This design was run with a modified .lib file in place of the original IHP SG13G2 PDK's. Gate delays, capacitances and power were changed (see the excerpt below), so these are not the results of the original IHP SG13G2. The PDK's .lef, .gds and wire RC files are unchanged.

==> config.mk <==
export PLATFORM = ihp-sg13g2
export DESIGN_NAME = uram_stream_reader_flat
export DESIGN_NICKNAME = d
export VERILOG_FILES = /design/src/rtl/uram_stream_reader_if.sv /design/src/rtl/uram_stream_reader.sv /design/src/flat_wrapper.sv
export SDC_FILE = /design/constraint.sdc
export NUM_CORES = 1
export LEC_CHECK = 0
export BUFFER_PORTS_ARGS = -buffer_cell sg13g2_buf_4
export CAP_MARGIN = 0
export CORE_MARGIN = 25
export CORE_UTILIZATION = 55
export DETAILED_ROUTE_END_ITERATION = 10
export GPL_ROUTABILITY_DRIVEN = 0
export LIB_FILES = /design/modified/sg13g2_stdcell_typ_1p20V_25C.lib
export PLACE_DENSITY_LB_ADDON = 0.08
export SYNTH_ARGS = -nofsm -noshare
export SYNTH_HDL_FRONTEND = slang
export SYNTH_SLANG_ARGS = --single-unit
==> constraint.sdc <==
create_clock -name clkb_i -period 2.3 [get_ports clkb_i]
set_input_delay 0.23 -clock clkb_i [delete_from_list [all_inputs] [get_ports clkb_i]]
set_output_delay 0.23 -clock clkb_i [all_outputs]
set_load 0.05 [all_outputs]
==> src/rtl/uram_stream_reader_if.sv <==
// Port-B read bus, transfer control and output stream of the UltraRAM read sequencer.
// master = sequencer side, slave = memory/consumer/controller side.
interface uram_stream_reader_if #(
   parameter int ADDR_W = 21,
   parameter int DATA_W = 72
);
   logic              start;
   logic [ADDR_W-1:0] base_addr;
   logic [ADDR_W:0]   length;
   logic              busy;
   logic              done;
   logic              mem_enb;
   logic              mem_regceb;
   logic [ADDR_W-1:0] mem_addrb;
   logic [DATA_W-1:0] mem_doutb;
   logic [DATA_W-1:0] m_tdata;
   logic              m_tvalid;
   logic              m_tready;
   logic              m_tlast;
   logic              par_err;

   modport master (
      input  start, base_addr, length, mem_doutb, m_tready,
      output busy, done, mem_enb, mem_regceb, mem_addrb,
             m_tdata, m_tvalid, m_tlast, par_err
   );

   modport slave (
      output start, base_addr, length, mem_doutb, m_tready,
      input  busy, done, mem_enb, mem_regceb, mem_addrb,
             m_tdata, m_tvalid, m_tlast, par_err
   );
endinterface

==> src/rtl/uram_stream_reader.sv <==
// Reads a contiguous run of UltraRAM words through port B and streams them out via a credit-limited FIFO.
// Optional read-parity checker enabled by defining URAM_RD_PARITY_EN.
//
// state  | meaning
// IDLE   | waiting for start; only state with busy=0
// ISSUE  | issuing reads while credits allow
// DRAIN  | all reads issued, waiting for the last beat to be accepted
// FINISH | one-cycle done pulse
module uram_stream_reader #(
   parameter int ADDR_W     = 21,
   parameter int DATA_W     = 72,
   parameter int RD_LAT     = 3,
   parameter int FIFO_DEPTH = 8
) (
   input  logic                  clkb_i,
   input  logic                  rstb_i,
   uram_stream_reader_if.master  bus
);
   localparam int PTR_W = (FIFO_DEPTH > 1) ? $clog2(FIFO_DEPTH) : 1;
   localparam int CNT_W = $clog2(FIFO_DEPTH + 1);

   typedef enum logic [1:0] {IDLE, ISSUE, DRAIN, FINISH} state_t;

   state_t            state_q, state_d;
   logic [ADDR_W-1:0] addr_q, addr_d;
   logic [ADDR_W:0]   issue_rem_q, issue_rem_d;
   logic [ADDR_W:0]   beat_rem_q, beat_rem_d;
   logic              enb_q, enb_d;
   logic              regceb_q;
   logic              busy_q, busy_d;
   logic              done_q, done_d;
   logic [RD_LAT-1:0] sr_q, sr_d;
   logic [DATA_W-1:0] fifo_q [FIFO_DEPTH];
   logic [PTR_W-1:0]  wr_ptr_q, rd_ptr_q;
   logic [CNT_W-1:0]  cnt_q, cnt_d;
   logic [CNT_W-1:0]  out_q, out_d;
   logic              valid_q, valid_d;
   logic              last_q, last_d;
   logic              wr_en, pop, accept;

   assign wr_en  = sr_q[RD_LAT-1];
   assign pop    = valid_q & bus.m_tready;
   assign accept = (state_q == IDLE) & bus.start;

   always_comb begin
      state_d     = state_q;
      addr_d      = addr_q;
      issue_rem_d = issue_rem_q;
      beat_rem_d  = beat_rem_q;
      enb_d       = 1'b0;
      sr_d        = sr_q << 1;
      sr_d[0]     = enb_q;
      cnt_d       = cnt_q + CNT_W'(wr_en) - CNT_W'(pop);
      // out counts reads issued but not yet consumed: in flight plus FIFO occupancy
      out_d       = out_q + CNT_W'(enb_q) - CNT_W'(pop);

      if (enb_q) begin
         addr_d      = addr_q + ADDR_W'(1);
         issue_rem_d = issue_rem_q - (ADDR_W+1)'(1);
      end
      if (pop) beat_rem_d = beat_rem_q - (ADDR_W+1)'(1);

      case (state_q)
         IDLE: begin
            if (accept) begin
               addr_d      = bus.base_addr;
               issue_rem_d = bus.length;
               beat_rem_d  = bus.length;
               if (bus.length == '0) begin
                  state_d = FINISH;
               end else begin
                  state_d = ISSUE;
                  enb_d   = 1'b1;
               end
            end
         end
         ISSUE: begin
            if (issue_rem_d == '0) state_d = DRAIN;
            else                   enb_d   = (out_d < CNT_W'(FIFO_DEPTH));
         end
         DRAIN: begin
            if (beat_rem_d == '0) state_d = FINISH;
         end
         FINISH: state_d = IDLE;
         default: state_d = IDLE;
      endcase

      busy_d  = (state_d != IDLE);
      done_d  = (state_d == FINISH);
      valid_d = (cnt_d != '0);
      last_d  = valid_d & (beat_rem_d == (ADDR_W+1)'(1));
   end

   always_ff @(posedge clkb_i) begin
      if (rstb_i) begin
         state_q     <= IDLE;
         addr_q      <= '0;
         issue_rem_q <= '0;
         beat_rem_q  <= '0;
         enb_q       <= 1'b0;
         regceb_q    <= 1'b0;
         busy_q      <= 1'b0;
         done_q      <= 1'b0;
         sr_q        <= '0;
         wr_ptr_q    <= '0;
         rd_ptr_q    <= '0;
         cnt_q       <= '0;
         out_q       <= '0;
         valid_q     <= 1'b0;
         last_q      <= 1'b0;
         for (int i = 0; i < FIFO_DEPTH; i++) fifo_q[i] <= '0;
      end else begin
         state_q     <= state_d;
         addr_q      <= addr_d;
         issue_rem_q <= issue_rem_d;
         beat_rem_q  <= beat_rem_d;
         enb_q       <= enb_d;
         regceb_q    <= 1'b1;
         busy_q      <= busy_d;
         done_q      <= done_d;
         sr_q        <= sr_d;
         cnt_q       <= cnt_d;
         out_q       <= out_d;
         valid_q     <= valid_d;
         last_q      <= last_d;
         if (wr_en) begin
            fifo_q[wr_ptr_q] <= bus.mem_doutb;
            wr_ptr_q         <= wr_ptr_q + PTR_W'(1);
         end
         if (pop) rd_ptr_q <= rd_ptr_q + PTR_W'(1);
      end
   end

`ifdef URAM_RD_PARITY_EN
   logic par_err_q;
   logic par_bad;

   // even parity per byte: byte i together with bit 64+i must XOR to zero
   always_comb begin
      par_bad = 1'b0;
      for (int i = 0; i < 8; i++) begin
         par_bad = par_bad | ((^bus.mem_doutb[8*i +: 8]) ^ bus.mem_doutb[64+i]);
      end
   end

   always_ff @(posedge clkb_i) begin
      if (rstb_i)                 par_err_q <= 1'b0;
      else if (wr_en & par_bad)   par_err_q <= 1'b1;
      else if (accept)            par_err_q <= 1'b0;
   end

   assign bus.par_err = par_err_q;
`else
   assign bus.par_err = 1'b0;
`endif

   assign bus.busy       = busy_q;
   assign bus.done       = done_q;
   assign bus.mem_enb    = enb_q;
   assign bus.mem_regceb = regceb_q;
   assign bus.mem_addrb  = addr_q;
   assign bus.m_tdata    = fifo_q[rd_ptr_q];
   assign bus.m_tvalid   = valid_q;
   assign bus.m_tlast    = last_q;
endmodule

==> src/flat_wrapper.sv <==
// flat-port wrapper written by rule: the top's interface ports become plain ports
module uram_stream_reader_flat 
#(
   parameter int ADDR_W     = 21,
   parameter int DATA_W     = 72,
   parameter int RD_LAT     = 3,
   parameter int FIFO_DEPTH = 8
)
  (clkb_i, rstb_i, bus_start, bus_base_addr, bus_length, bus_mem_doutb, bus_m_tready, bus_busy, bus_done, bus_mem_enb, bus_mem_regceb, bus_mem_addrb, bus_m_tdata, bus_m_tvalid, bus_m_tlast, bus_par_err);
  uram_stream_reader_if #(.ADDR_W(ADDR_W), .DATA_W(DATA_W)) bus_i ();
  input  logic clkb_i;
  input  logic rstb_i;
  input wire logic [$bits(bus_i.start)-1:0] bus_start;
  input wire logic [$bits(bus_i.base_addr)-1:0] bus_base_addr;
  input wire logic [$bits(bus_i.length)-1:0] bus_length;
  input wire logic [$bits(bus_i.mem_doutb)-1:0] bus_mem_doutb;
  input wire logic [$bits(bus_i.m_tready)-1:0] bus_m_tready;
  output wire logic [$bits(bus_i.busy)-1:0] bus_busy;
  output wire logic [$bits(bus_i.done)-1:0] bus_done;
  output wire logic [$bits(bus_i.mem_enb)-1:0] bus_mem_enb;
  output wire logic [$bits(bus_i.mem_regceb)-1:0] bus_mem_regceb;
  output wire logic [$bits(bus_i.mem_addrb)-1:0] bus_mem_addrb;
  output wire logic [$bits(bus_i.m_tdata)-1:0] bus_m_tdata;
  output wire logic [$bits(bus_i.m_tvalid)-1:0] bus_m_tvalid;
  output wire logic [$bits(bus_i.m_tlast)-1:0] bus_m_tlast;
  output wire logic [$bits(bus_i.par_err)-1:0] bus_par_err;
  assign bus_i.start = bus_start;
  assign bus_i.base_addr = bus_base_addr;
  assign bus_i.length = bus_length;
  assign bus_i.mem_doutb = bus_mem_doutb;
  assign bus_i.m_tready = bus_m_tready;
  assign bus_busy = bus_i.busy;
  assign bus_done = bus_i.done;
  assign bus_mem_enb = bus_i.mem_enb;
  assign bus_mem_regceb = bus_i.mem_regceb;
  assign bus_mem_addrb = bus_i.mem_addrb;
  assign bus_m_tdata = bus_i.m_tdata;
  assign bus_m_tvalid = bus_i.m_tvalid;
  assign bus_m_tlast = bus_i.m_tlast;
  assign bus_par_err = bus_i.par_err;
  uram_stream_reader #(.ADDR_W(ADDR_W), .DATA_W(DATA_W), .RD_LAT(RD_LAT), .FIFO_DEPTH(FIFO_DEPTH)) u_core (.clkb_i(clkb_i), .rstb_i(rstb_i), .bus(bus_i));
endmodule
==> ihp-sg13g2_excerpts/config.mk <==
# Some lines of ihp-sg13g2/config.mk
# The design's config.mk overrides what is set with ?=.
export DONT_USE_CELLS += \
sg13g2_lgcp_1 \
sg13g2_sighold \
sg13g2_slgcp_1 \
sg13g2_dfrbp_2
export IO_PLACER_V ?= Metal2
export IO_PLACER_H ?= Metal3
export MIN_ROUTING_LAYER    ?= Metal2
export MAX_ROUTING_LAYER    ?= Metal5
==> ihp-sg13g2_excerpts/tech.lef <==
# Some lines of ihp-sg13g2/lef/sg13g2_tech.lef
LAYER Metal1
  TYPE ROUTING ;
  DIRECTION HORIZONTAL ;
  PITCH 0.42 ;
  WIDTH 0.16 ;
END Metal1
LAYER Metal2
  TYPE ROUTING ;
  DIRECTION VERTICAL ;
  PITCH 0.48 ;
  WIDTH 0.20 ;
END Metal2
LAYER Metal3
  TYPE ROUTING ;
  DIRECTION HORIZONTAL ;
  PITCH 0.42 ;
  WIDTH 0.20 ;
END Metal3
LAYER Metal4
  TYPE ROUTING ;
  DIRECTION VERTICAL ;
  PITCH 0.48 ;
  WIDTH 0.20 ;
END Metal4
LAYER Metal5
  TYPE ROUTING ;
  DIRECTION HORIZONTAL ;
  PITCH 0.42 ;
  WIDTH 0.20 ;
END Metal5
# Some lines of ihp-sg13g2/lef/sg13g2_stdcell.lef
SITE CoreSite
  CLASS CORE ;
  SIZE 0.48 BY 3.78 ;
END CoreSite
==> ihp-sg13g2_excerpts/setRC.tcl <==
# Some lines of ihp-sg13g2/setRC.tcl
# Resistance in kohm and capacitance in pF, per um of wire. Final timing uses extracted values instead.
set_layer_rc -layer Metal2 -resistance 2.53519E-03 -capacitance 1.69121E-04
set_layer_rc -layer Metal3 -resistance 1.54329E-03 -capacitance 1.82832E-04
set_layer_rc -layer Metal4 -resistance 6.31424E-04 -capacitance 1.66454E-04
set_layer_rc -layer Metal5 -resistance 6.84051E-04 -capacitance 8.57431E-05
set_wire_rc -signal -resistance 2.07259E-03 -capacitance 1.73072E-04
set_wire_rc -clock -resistance 2.48603E-03 -capacitance 1.44812E-04
==> ihp-sg13g2_excerpts/modified/cells.lib <==
/* Modified .lib (not the original IHP SG13G2 values) */
/* Excerpt of the modified library that the flow read. Cells: for some kinds of gate, the type with
   the most instances after synthesis. Some cells of the worst setup path after synthesis are
   included. Some of that path's arcs have their delay table, with only the index points near the
   path's slews and loads. Of an arc's conditions, only those that set its delay on the path are
   kept. The other tables are samples, cut to their first index points. Everything else is left out.
   */
/* /design/modified/sg13g2_stdcell_typ_1p20V_25C.lib (modified) */
library (sg13g2_stdcell_typ_1p20V_25C) {
  delay_model : table_lookup;
  capacitive_load_unit (1,pf);
  leakage_power_unit : "1pW";
  time_unit : "1ns";
  voltage_unit : "1V";
  input_threshold_pct_fall : 50;
  input_threshold_pct_rise : 50;
  nom_voltage : 1.2;
  output_threshold_pct_fall : 50;
  output_threshold_pct_rise : 50;
  slew_lower_threshold_pct_fall : 20;
  slew_lower_threshold_pct_rise : 20;
  slew_upper_threshold_pct_fall : 80;
  slew_upper_threshold_pct_rise : 80;
  power_lut_template (POWER_7x7ds1) {
    variable_1 : input_transition_time;
    variable_2 : total_output_net_capacitance;
  }
  lu_table_template (TIMING_DELAY_7x7ds1) {
    variable_1 : input_net_transition;
    variable_2 : total_output_net_capacitance;
  }
  power_lut_template (passive_POWER_7x1ds1) {
    variable_1 : input_transition_time;
  }
  cell (sg13g2_a221oi_1) {
    area : 14.5152;
    pin (Y) {
      direction : "output";
      function : "!((A1*A2)+(B1*B2)+C1)";
      timing () {
        related_pin : "B2";
        timing_sense : negative_unate;
        timing_type : combinational;
        when : "(A1 * !A2 * B1 * !C1)";
        cell_rise (TIMING_DELAY_7x7ds1) {
          index_1 ("0.0186, 0.0966, 0.174, 0.3294");
          index_2 ("0.001, 0.0234");
          values ( \
            "0.158857, 0.454212", \
            "0.201675, 0.499633", \
            "0.233084, 0.539225", \
            "0.281287, 0.615664" \
          );
        }
      }
    }
    pin (A1) {
      direction : "input";
      capacitance : 0.00299622;
    }
    pin (A2) {
      direction : "input";
      capacitance : 0.00303249;
    }
    pin (B1) {
      direction : "input";
      capacitance : 0.00295378;
    }
    pin (B2) {
      direction : "input";
      capacitance : 0.0030508;
    }
    pin (C1) {
      direction : "input";
      capacitance : 0.00288446;
    }
  }
  cell (sg13g2_a22oi_1) {
    area : 10.8486;
    cell_leakage_power : 204.132;
    pin (Y) {
      direction : "output";
      function : "!((A1*A2)+(B1*B2))";
    }
    pin (A1) {
      direction : "input";
      capacitance : 0.00313465;
    }
    pin (A2) {
      direction : "input";
      capacitance : 0.00312665;
    }
    pin (B1) {
      direction : "input";
      capacitance : 0.00306825;
    }
    pin (B2) {
      direction : "input";
      capacitance : 0.00304554;
    }
  }
  cell (sg13g2_and2_1) {
    area : 9.072;
    cell_leakage_power : 217.424;
    pin (X) {
      direction : "output";
      function : "(A*B)";
      timing () {
        related_pin : "A";
        timing_sense : positive_unate;
        timing_type : combinational;
        cell_rise (TIMING_DELAY_7x7ds1) {
          index_1 ("0.0186, 0.0966");
          index_2 ("0.001, 0.0234");
          values ( \
            "0.0755791, 0.153993", \
            "0.112275, 0.191799" \
          );
        }
      }
    }
    pin (A) {
      direction : "input";
      capacitance : 0.00322905;
    }
    pin (B) {
      direction : "input";
      capacitance : 0.00322087;
    }
  }
  cell (sg13g2_buf_1) {
    area : 7.2576;
    cell_leakage_power : 129.071;
    pin (X) {
      direction : "output";
      function : "A";
    }
    pin (A) {
      direction : "input";
      capacitance : 0.00233129;
    }
  }
  cell (sg13g2_buf_8) {
    area : 23.5872;
    pin (X) {
      direction : "output";
      function : "A";
      timing () {
        related_pin : "A";
        timing_sense : positive_unate;
        timing_type : combinational;
        cell_fall (TIMING_DELAY_7x7ds1) {
          index_1 ("0.0186, 0.0966, 0.174");
          index_2 ("0.001, 0.1872");
          values ( \
            "0.0857355, 0.174874", \
            "0.136269, 0.227053", \
            "0.169914, 0.263641" \
          );
        }
      }
    }
    pin (A) {
      direction : "input";
      capacitance : 0.00882275;
    }
  }
  cell (sg13g2_dfrbpq_1) {
    area : 48.9888;
    cell_leakage_power : 898.508;
    pin (Q) {
      direction : "output";
      function : "IQ";
      timing () {
        related_pin : "CLK";
        timing_sense : non_unate;
        timing_type : rising_edge;
        cell_rise (TIMING_DELAY_7x7ds1) {
          index_1 ("0.0186, 0.0966");
          index_2 ("0.0234, 0.039, 0.0648");
          values ( \
            "0.221556, 0.264872, 0.336742", \
            "0.259702, 0.303134, 0.374646" \
          );
        }
      }
    }
    pin (CLK) {
      direction : "input";
      capacitance : 0.00274198;
      internal_power () {
        rise_power (passive_POWER_7x1ds1) {
          index_1 ("0.0186, 0.0966");
          values ( \
            "0.00773276, 0.00746235" \
          );
        }
      }
    }
    pin (D) {
      direction : "input";
      capacitance : 0.00140542;
    }
    pin (RESET_B) {
      direction : "input";
      capacitance : 0.00503579;
    }
    ff (IQ,IQN) {
      clear : "RESET_B'";
      clocked_on : "CLK";
      next_state : "D";
    }
  }
  cell (sg13g2_inv_1) {
    area : 5.4432;
    cell_leakage_power : 105.845;
    pin (Y) {
      direction : "output";
      function : "!(A)";
      timing () {
        related_pin : "A";
        timing_sense : negative_unate;
        timing_type : combinational;
        cell_rise (TIMING_DELAY_7x7ds1) {
          index_1 ("0.0186, 0.0966, 0.174");
          index_2 ("0.001, 0.0234, 0.039");
          values ( \
            "0.0316696, 0.130741, 0.197331", \
            "0.0613434, 0.196164, 0.265407", \
            "0.0761673, 0.247986, 0.325305" \
          );
        }
      }
    }
    pin (A) {
      direction : "input";
      capacitance : 0.00367034;
    }
  }
  cell (sg13g2_mux4_1) {
    area : 38.1024;
    cell_leakage_power : 590.518;
    pin (X) {
      direction : "output";
      function : "(A0*(!S0*!S1))+(A1*(S0*!S1))+(A2*(!S0*S1))+(A3*(S0*S1))";
      timing () {
        related_pin : "A0";
        timing_sense : positive_unate;
        timing_type : combinational;
        cell_rise (TIMING_DELAY_7x7ds1) {
          index_1 ("0.0186, 0.0966");
          index_2 ("0.001, 0.0234");
          values ( \
            "0.202115, 0.319247", \
            "0.250556, 0.367887" \
          );
        }
      }
      internal_power () {
        related_pin : "S1";
        rise_power (POWER_7x7ds1) {
          index_1 ("0.0186, 0.0966, 0.174");
          index_2 ("0.001, 0.0234, 0.039");
          values ( \
            "0.00959305, 0.00997901, 0.010038", \
            "0.00997153, 0.010439, 0.0104697", \
            "0.0103223, 0.0106759, 0.0107688" \
          );
        }
      }
    }
    pin (A0) {
      direction : "input";
      capacitance : 0.00364494;
    }
    pin (A1) {
      direction : "input";
      capacitance : 0.00361526;
    }
    pin (A2) {
      direction : "input";
      capacitance : 0.00364318;
    }
    pin (A3) {
      direction : "input";
      capacitance : 0.00372408;
    }
    pin (S0) {
      direction : "input";
      capacitance : 0.0108059;
    }
    pin (S1) {
      direction : "input";
      capacitance : 0.00657365;
    }
  }
  cell (sg13g2_nand2_1) {
    area : 7.2576;
    cell_leakage_power : 169.803;
    pin (Y) {
      direction : "output";
      function : "!(A*B)";
      internal_power () {
        related_pin : "B";
        rise_power (POWER_7x7ds1) {
          index_1 ("0.0186, 0.0966");
          index_2 ("0.001, 0.0234");
          values ( \
            "0.00140025, 0.00150616", \
            "0.00129074, 0.00140844" \
          );
        }
      }
    }
    pin (A) {
      direction : "input";
      capacitance : 0.00242418;
    }
    pin (B) {
      direction : "input";
      capacitance : 0.00250162;
    }
  }
  cell (sg13g2_nand3b_1) {
    area : 12.7008;
    pin (Y) {
      direction : "output";
      function : "!(!A_N*B*C)";
      timing () {
        related_pin : "C";
        timing_sense : negative_unate;
        timing_type : combinational;
        cell_fall (TIMING_DELAY_7x7ds1) {
          index_1 ("0.174, 0.3294, 0.6408");
          index_2 ("0.001, 0.0234");
          values ( \
            "0.151876, 0.377012", \
            "0.186625, 0.443834", \
            "0.232512, 0.554955" \
          );
        }
      }
    }
    pin (A_N) {
      direction : "input";
      capacitance : 0.00186695;
    }
    pin (B) {
      direction : "input";
      capacitance : 0.0024974;
    }
    pin (C) {
      direction : "input";
      capacitance : 0.00251147;
    }
  }
  cell (sg13g2_nor2_1) {
    area : 7.2576;
    cell_leakage_power : 117.751;
    pin (Y) {
      direction : "output";
      function : "!(A+B)";
    }
    pin (A) {
      direction : "input";
      capacitance : 0.00273661;
    }
    pin (B) {
      direction : "input";
      capacitance : 0.00262715;
    }
  }
  cell (sg13g2_nor3_1) {
    area : 9.072;
    pin (Y) {
      direction : "output";
      function : "!(A+B+C)";
      timing () {
        related_pin : "C";
        timing_sense : negative_unate;
        timing_type : combinational;
        cell_rise (TIMING_DELAY_7x7ds1) {
          index_1 ("0.0186, 0.0966");
          index_2 ("0.001, 0.0234, 0.039");
          values ( \
            "0.0857532, 0.399209, 0.612327", \
            "0.124688, 0.445099, 0.659053" \
          );
        }
      }
    }
    pin (A) {
      direction : "input";
      capacitance : 0.00270988;
    }
    pin (B) {
      direction : "input";
      capacitance : 0.00272003;
    }
    pin (C) {
      direction : "input";
      capacitance : 0.00260888;
    }
  }
  cell (sg13g2_o21ai_1) {
    area : 9.072;
    cell_leakage_power : 250.747;
    pin (Y) {
      direction : "output";
      function : "!((A1+A2)*B1)";
      timing () {
        related_pin : "A1";
        timing_sense : negative_unate;
        timing_type : combinational;
        cell_rise (TIMING_DELAY_7x7ds1) {
          index_1 ("0.0186, 0.0966, 0.174");
          index_2 ("0.001, 0.0234, 0.039");
          values ( \
            "0.0648363, 0.216918, 0.321054", \
            "0.0924879, 0.248351, 0.352762", \
            "0.110467, 0.275252, 0.380045" \
          );
        }
      }
    }
    pin (A1) {
      direction : "input";
      capacitance : 0.00343898;
    }
    pin (A2) {
      direction : "input";
      capacitance : 0.00340741;
    }
    pin (B1) {
      direction : "input";
      capacitance : 0.00327382;
    }
  }
  cell (sg13g2_or4_1) {
    area : 14.5152;
    cell_leakage_power : 158.86;
    pin (X) {
      direction : "output";
      function : "(A+B+C+D)";
      timing () {
        related_pin : "B";
        timing_sense : positive_unate;
        timing_type : combinational;
        cell_fall (TIMING_DELAY_7x7ds1) {
          index_1 ("0.0186, 0.0966");
          index_2 ("0.001, 0.0234");
          values ( \
            "0.183138, 0.270941", \
            "0.20993, 0.29789" \
          );
        }
      }
    }
    pin (A) {
      direction : "input";
      capacitance : 0.00227731;
    }
    pin (B) {
      direction : "input";
      capacitance : 0.00219749;
    }
    pin (C) {
      direction : "input";
      capacitance : 0.00216866;
    }
    pin (D) {
      direction : "input";
      capacitance : 0.00209642;
    }
  }
  cell (sg13g2_tiehi) {
    area : 7.2576;
    cell_leakage_power : 109.745;
    pin (L_HI) {
      direction : "output";
      function : "1";
    }
  }
  cell (sg13g2_xor2_1) {
    area : 14.5152;
    cell_leakage_power : 312.341;
    pin (X) {
      direction : "output";
      function : "(A^B)";
      timing () {
        related_pin : "B";
        timing_sense : non_unate;
        timing_type : combinational;
        cell_fall (TIMING_DELAY_7x7ds1) {
          index_1 ("0.174, 0.3294");
          index_2 ("0.001, 0.0234, 0.039");
          values ( \
            "0.120573, 0.296367, 0.391211", \
            "0.155766, 0.377695, 0.488167" \
          );
        }
      }
    }
    pin (A) {
      direction : "input";
      capacitance : 0.00712413;
    }
    pin (B) {
      direction : "input";
      capacitance : 0.00636816;
    }
  }
}
(results with the modified .lib)
Word-level counts from Yosys, hierarchy flattened --
Memories as Yosys holds them, arrays and structs flattened. A register that Yosys moved wholly into a read port is not among the register bits. Index checks and enable logic that the tools add are counted.
Word-level totals: bits in registers 90, latch bits 0, RAM bits 576, memory bits (read-only) 0, bits of input ports 119, output and inout port bits 100, word-level logic and storage cells 70, memories 1
Memory list:
- u_core.fifo_q | words 8, bits a word 72, rd ports 1, clocked after Yosys merged registers in 1, wr ports 8, line uram_stream_reader.sv:33 | logic [DATA_W-1:0] fifo_q [FIFO_DEPTH];
Cells by class: add/sub/neg operators 9, multipliers 0, div/mod/pow operators 0, order comparisons 1, eq/ne operators 5, shifts and indexed selects 0, multiplexer cells 29, bitwise logic cells 3, reduce and logical (&&, ||, !) cells 7
Operator list (number):
- 22-bit 2-to-1 mux | 6
- 72-bit 2-to-1 mux | 1
- 72-bit OR reduction | 1
- 22-bit zero test | 3
- 21-bit 2-to-1 mux | 3
- 22-bit by 1-bit subtractor with 22-bit output (second input constant) | 2
- 22-bit by 1-bit == test with 1-bit output (second input constant) | 1
- 21-bit by 1-bit adder with 21-bit output (second input constant) | 1
- 1-bit 2-to-1 mux | 10
- 3-bit 2-to-1 mux | 3
- 4-bit by 1-bit adder with 4-bit output | 2
- 2-bit 2-to-1 mux | 4
- 2-bit case mux with 4 select lines | 1
- 4-bit by 1-bit subtractor with 4-bit output | 2
- 3-bit by 1-bit adder with 3-bit output (second input constant) | 2
- 2-bit == test (second input constant) | 3
- 4-bit less-than comparator (second input constant) | 1
- 4-bit nonzero test | 1
- 1-bit AND | 3
- 2-bit by 1-bit == test with 1-bit output (second input constant) | 1
- 2-bit zero test | 1
- 1-bit case mux with 2 select lines | 1
- 2-bit nonzero test | 1

Depth between registers and ports, before layout --
depth in word-level cells 6, depth in mapped cells 10, gate-level depth less buffers 7

Worst setup path before layout --
Ideal clock, no wire load.
path type reg-to-reg, start register u_core.valid_q, in the netlist u_core.bus.m_tvalid, end register u_core.last_q, in the netlist u_core.bus.m_tlast, setup time 0.151 ns, arrival 2.132 ns, data required time 2.149 ns, slack 0.017 ns, cell stages (with the launch flop) 10, buffers on the path 2, clock period less this slack 2.283 ns, path through dfrbpq_1 > nand3b_1 > buf_8 > or4_1 > buf_2 > nor3_1 > xor2_1 > a221oi_1 > nand4_1 > nor4_2
On the way: cells in the longest elaborated chain, start to end 6, elaborated cells between the ends (all ways) 8, those cells by class add/sub: 1; eq/ne: 1; mux: 3; bitwise: 2; reduce/logical: 1
Ends and longest elaborated chain:
- from (decl) | line uram_stream_reader.sv:37 | logic valid_q, valid_d;
- from (signal assigned) | line uram_stream_reader.sv:124 | valid_q <= valid_d;
- 1-bit AND * | line uram_stream_reader.sv:42 | assign pop = valid_q & bus.m_tready;
- 22-bit 2-to-1 mux | line uram_stream_reader.sv:61 | if (pop) beat_rem_d = beat_rem_q - (ADDR_W+1)'(1);
- 22-bit 2-to-1 mux | line uram_stream_reader.sv:65 | if (accept) begin
- 22-bit 2-to-1 mux | line uram_stream_reader.sv:63 | case (state_q)
- 22-bit by 1-bit == test with 1-bit output | line uram_stream_reader.sv:91 | last_d = valid_d & (beat_rem_d == (ADDR_W+1)'(1));
- 1-bit AND * | line uram_stream_reader.sv:91
- to (signal assigned) | line uram_stream_reader.sv:125 | last_q <= last_d;
- to (decl) | line uram_stream_reader.sv:38 | logic last_q, last_d;
Every way passes the cells marked *; elsewhere a longest branch is shown, timed or not. A chain may end at the register's enable or synchronous reset.

Cells and area after synthesis, for the excerpt's cell types --
Instances and area:
- nand2_1 | number 1035, area 7511.6 µm²
- dfrbpq_1 | number 669, area 32773.5 µm²
- o21ai_1 | number 549, area 4980.5 µm²
- buf_1 | number 307, area 2228.1 µm²
- mux4_1 | number 144, area 5486.7 µm²
- inv_1 | number 86, area 468.1 µm²
- a22oi_1 | number 75, area 813.6 µm²
- nor2_1 | number 75, area 544.3 µm²
- xor2_1 | number 36, area 522.5 µm²
- nor3_1 | number 31, area 281.2 µm²
- and2_1 | number 10, area 90.7 µm²
- or4_1 | number 9, area 130.6 µm²
- buf_8 | number 5, area 117.9 µm²
- nand3b_1 | number 3, area 38.1 µm²
- a221oi_1 | number 2, area 29.0 µm²
- tiehi | number 1, area 7.3 µm²
- types not in the excerpt (26) | number 327, area 4196.7 µm²
- all cells | number 3364, area 60220.7 µm²

Worst setup path after synthesis, arc by arc --
Ideal clock, no wire load.
Launch: path type reg-to-reg, clock arrival at the launching flip-flop 0.0000 ns
Arc by arc:
- dfrbpq_1 | pins CLK to Q, transitions rise to rise, input transition 0.0000 ns, fanout 5, load capacitance 0.0603 pF, cell delay 0.3152 ns
- nand3b_1 | pins C to Y, transitions rise to fall, input transition 0.2511 ns, fanout 1, load capacitance 0.0087 pF, cell delay 0.2517 ns
- buf_8 | pins A to X, transitions fall to fall, input transition 0.1725 ns, fanout 3, load capacitance 0.0159 pF, cell delay 0.1768 ns
- or4_1 | pins B to X, transitions fall to fall, input transition 0.0380 ns, fanout 1, load capacitance 0.0026 pF, cell delay 0.1963 ns
- buf_2 | pins A to X, transitions fall to fall, input transition 0.0414 ns, fanout 9, load capacitance 0.0275 pF, cell delay 0.1462 ns
- nor3_1 | pins C to Y, transitions fall to rise, input transition 0.0741 ns, fanout 1, load capacitance 0.0065 pF, cell delay 0.1912 ns
- xor2_1 | pins B to X, transitions rise to fall, input transition 0.1967 ns, fanout 2, load capacitance 0.0056 pF, cell delay 0.1628 ns
- a221oi_1 | pins B2 to Y, transitions fall to rise, input transition 0.1149 ns, fanout 1, load capacitance 0.0026 pF, cell delay 0.2307 ns
- nand4_1 | pins B to Y, transitions rise to fall, input transition 0.1595 ns, fanout 1, load capacitance 0.0052 pF, cell delay 0.2217 ns
- nor4_2 | pins A to Y, transitions fall to rise, input transition 0.1638 ns, fanout 1, load capacitance 0.0014 pF, cell delay 0.2395 ns
End of the path: arrival 2.1320 ns, data required time 2.1488 ns, slack 0.0168 ns

(results with the modified .lib)
==> flow_metrics.py <==
metrics = {
    "critical_path": {
        "crit_arrival_ps": 2010,
        "crit_fanout": 8,
        "worstSetupPathType": "register to primary output",
        "crit_path_end_kind": "primary output",
        "critPathRequiredTime_ps": 2070,
        "cp-start-kind": "register",
    },
    "logic_synthesis": {
        "ys_ff_latch": 669,
        "synth_area_um2": 60200,
        "synth_warnings": 1,
        "synth_cell_types": 42,
        "syn_avg_cell_area_um2": 17.9,
        "ys.flop_type": "dfrbpq_1",
        "yosysSeqAreaShare_pct": 54.4,
        "syn_inst": 3364,
    },
    "final_layout": {
        "fill_cells": 4715,
        "layout_commonest_cell": "nand2_1",
        "drive_gt1_share_pct": 11.6,
        "fin_area_um2": 77600,
        "final_nets": 4678,
        "final_cell_mix": "nand2_1, tiehi, dfrbpq_1",
        "multi_input_area_um2": 24100,
        "syn2layout_area_growth_pct": 28.8,
        "post-route-util_pct": 71.4,
        "diodes": 0,
        "seqCellArea_um2": 32800,
    },
    "global_routing": {
        "grt_max_degree": 17,
        "grt_pass1_wl_um": 180000,
        "overflow": 0,
        "grt_usage_pct": 10.4,
        "grt_pass1_vias": 26369,
        "antenna_found_initial": 0,
    },
    "drt": {
        "drc_errors": 0,
        "viasPerCell": 5.54,
        "drtIter0Drc": 1226,
        "routed_wl_um": 117000,
        "wl_per_cell_um": 25.6,
        "dr.pass1.iters": 5,
        "vias": 25325,
        "drt.antenna.violating_nets": 0,
    },
    "clock_network": {
        "cts.sinks": 669,
        "cts_buffer_depth": 3,
        "clockRootBuffer": "buf_16",
        "htreeDepth": 4,
        "cts_tree": "done",
        "cts_buffers": 101,
        "clkTransAtPathRegs_ps": 30,
        "insertion_delay_ps": 500,
    },
    "timing": {
        "grt_setup_unrepaired": "true",
        "fin_crit_ps": 2240,
        "layout_setup_ws_ps": 60.7,
        "fin_crit_sh_pct": 97.4,
        "worstMarginPinSlew_ps": 503,
        "slew-limit-headroom_pct": 79.9,
        "max_freq_mhz": 447,
        "drv_fanout": 1,
        "fin_worst_skew_ps": 13.2,
        "whs_ps": 69.9,
        "finalMaxSlewViolations": 0,
        "hold_viol_final": 0,
        "setup_viol": 0,
    },
    "run_status": {
        "violations": "max-fanout violations",
        "status": "finished, violations left",
    },
    "pwr": {
        "combPwrFrac_pct": 8.4,
        "seq_power_share_pct": 47.9,
        "irDropWorstVdd_mv": 14.7,
        "p_clk_share_pct": 43.7,
        "leakagePower_nw": 4360,
        "power_switching_mw": 4.66,
        "swShare_pct": 19.8,
        "p_per_area_nw_per_um2": 304,
        "p_int_mw": 18.9,
        "finalPower_mw": 23.6,
    },
    "die": {
        "rows": 87,
        "io_pins": 219,
        "die_w_um": 381,
        "start_util_pct": 55.5,
        "die_area_um2": 145000,
        "die_y_um": 381,
        "taps": 0,
        "core_um2": 109000,
    },
    "flow_run": {
        "drv_cap": 0,
    },
    "placed_design": {
        "dpl_worst_slack_ps": -224,
        "hpwl_um": 87000,
        "dpl_cell_area_um2": 69300,
        "port_buffers": 217,
    },
    "hold_path": {
        "hold_path_class": "input port to register",
    },
}
-- worst max-delay path: stages (launching register included) --
cell and delay, ps:
dfrbpq_2 250, buf_8 150, buf_16 120, buf_16 110, buf_16 90, mux4_1 370
mux2_1 250, buf_8 160
-- synthesized netlist by cell type, drive strengths merged, types with 3 or more instances --
cell	n	area [um^2]
nor4	21	348
nand2b	9	87.1
and4	4	58.1
a21o	4	52.6
mux4	144	5490
xnor2	33	479
nand3	21	191
nand4	14	152
a22oi	75	814
inv	86	468
nor3	36	363
dfrbpq	669	32800
or3	6	78.0
or2	5	45.4
nand3b	3	38.1
nand2	1036	7520
nor2b	15	140
o21ai	549	4980
or4	9	131
and2	10	90.7
a21oi	53	492
xor2	36	523
mux2	72	1310
buf	371	2970
nor2	77	566
-- power groups by stage --
stage | logic (mW) | registers (mW) | clock network [mW]
after detailed placement | 1.79 | 11.4 | 0
final | 1.98 | 11.3 | 10.3
after CTS | 1.95 | 11.3 | 10.4
after global placement | 1.79 | 11.4 | 0
after global routing | 2.14 | 11.3 | 10.8
after floorplan | 1.30 | 11.4 | 0
-- registers in the layout, indices dropped and copies added (netlist names), 2 cells and up, named ones only --
register              count
u_core.fifo_q           576
u_core.beat_rem_q        22
u_core.issue_rem_q       22
u_core.bus.mem_addrb     21
u_core.cnt_q              4
u_core.out_q              4
u_core.rd_ptr_q           3
u_core.sr_q               3
u_core.wr_ptr_q           3
u_core.state_q            2
-- metrics by stage --
step                cells  setup TNS (ps)
floorplan            4032               0
global placement     4334           -34.4
detailed placement   4335           -2040
CTS                  4549            -582
global route         4570           -1730
finish               4570               0
-- repair_timing --
item	in CTS	in global routing
resized for setup	87	74
setup buffers	2	23
hold endpoints to repair	579	0
endpoints found under the setup margin	70	86
pin swaps	1	15
hold buffers	98	0
-- final timing paths --
| kind | startpoint | end | slack [ps] | cells past startpoint |
|---|---|---|---|---|
| worst max-delay path | register | bus_m_tdata[69] | 60 | 7 |
| worst min-delay path | bus_base_addr[1] | u_core.bus.mem_addrb[1]$_SDFF_PP0_ | 70 | 3 |
| worst max register to register | u_core.beat_rem_q[14]$_SDFF_PP0_ | u_core.bus.m_tlast$_SDFF_PP0_ | 160 | 7 |
| worst min register to register | u_core.sr_q[1]$_SDFF_PP0_ | u_core.sr_q[2]$_SDFF_PP0_ | 290 | 1 |
-- layer usage --
layer,wire (um),up-vias,part of all wire [%],global-route usage [%]
Metal5,0,-,0,0
Metal4,2130,0,1.8,0.0553
Metal3,51000,311,44,16.7
Metal2,63800,11271,55,25.6
Metal1,-,13743,-,-
-- cells by family (layout without fill, tap and decap cells) --
family                 Yosys count  count (layout)  synth area share [%]
AO/OA/AOI/OAI                  683             683                  10.6
XOR/XNOR                        69              69                  1.66
buffers and inverters          457             995                  5.70
flip-flops                     669             669                  54.4
multiplexers                   216             216                  11.3
other                            2             670                0.0241
AND/OR/NAND/NOR               1268            1268                  16.3
-- cell type report --
class | count | share of cell area [%]
tie | 670 | 6.27
timing repair buffer | 795 | 13.2
sequential | 669 | 42.3
inverter | 86 | 0.603
multi-input combinational | 2236 | 31.1
clock buffer | 114 | 6.64
Power figures use the tool's default switching activity.
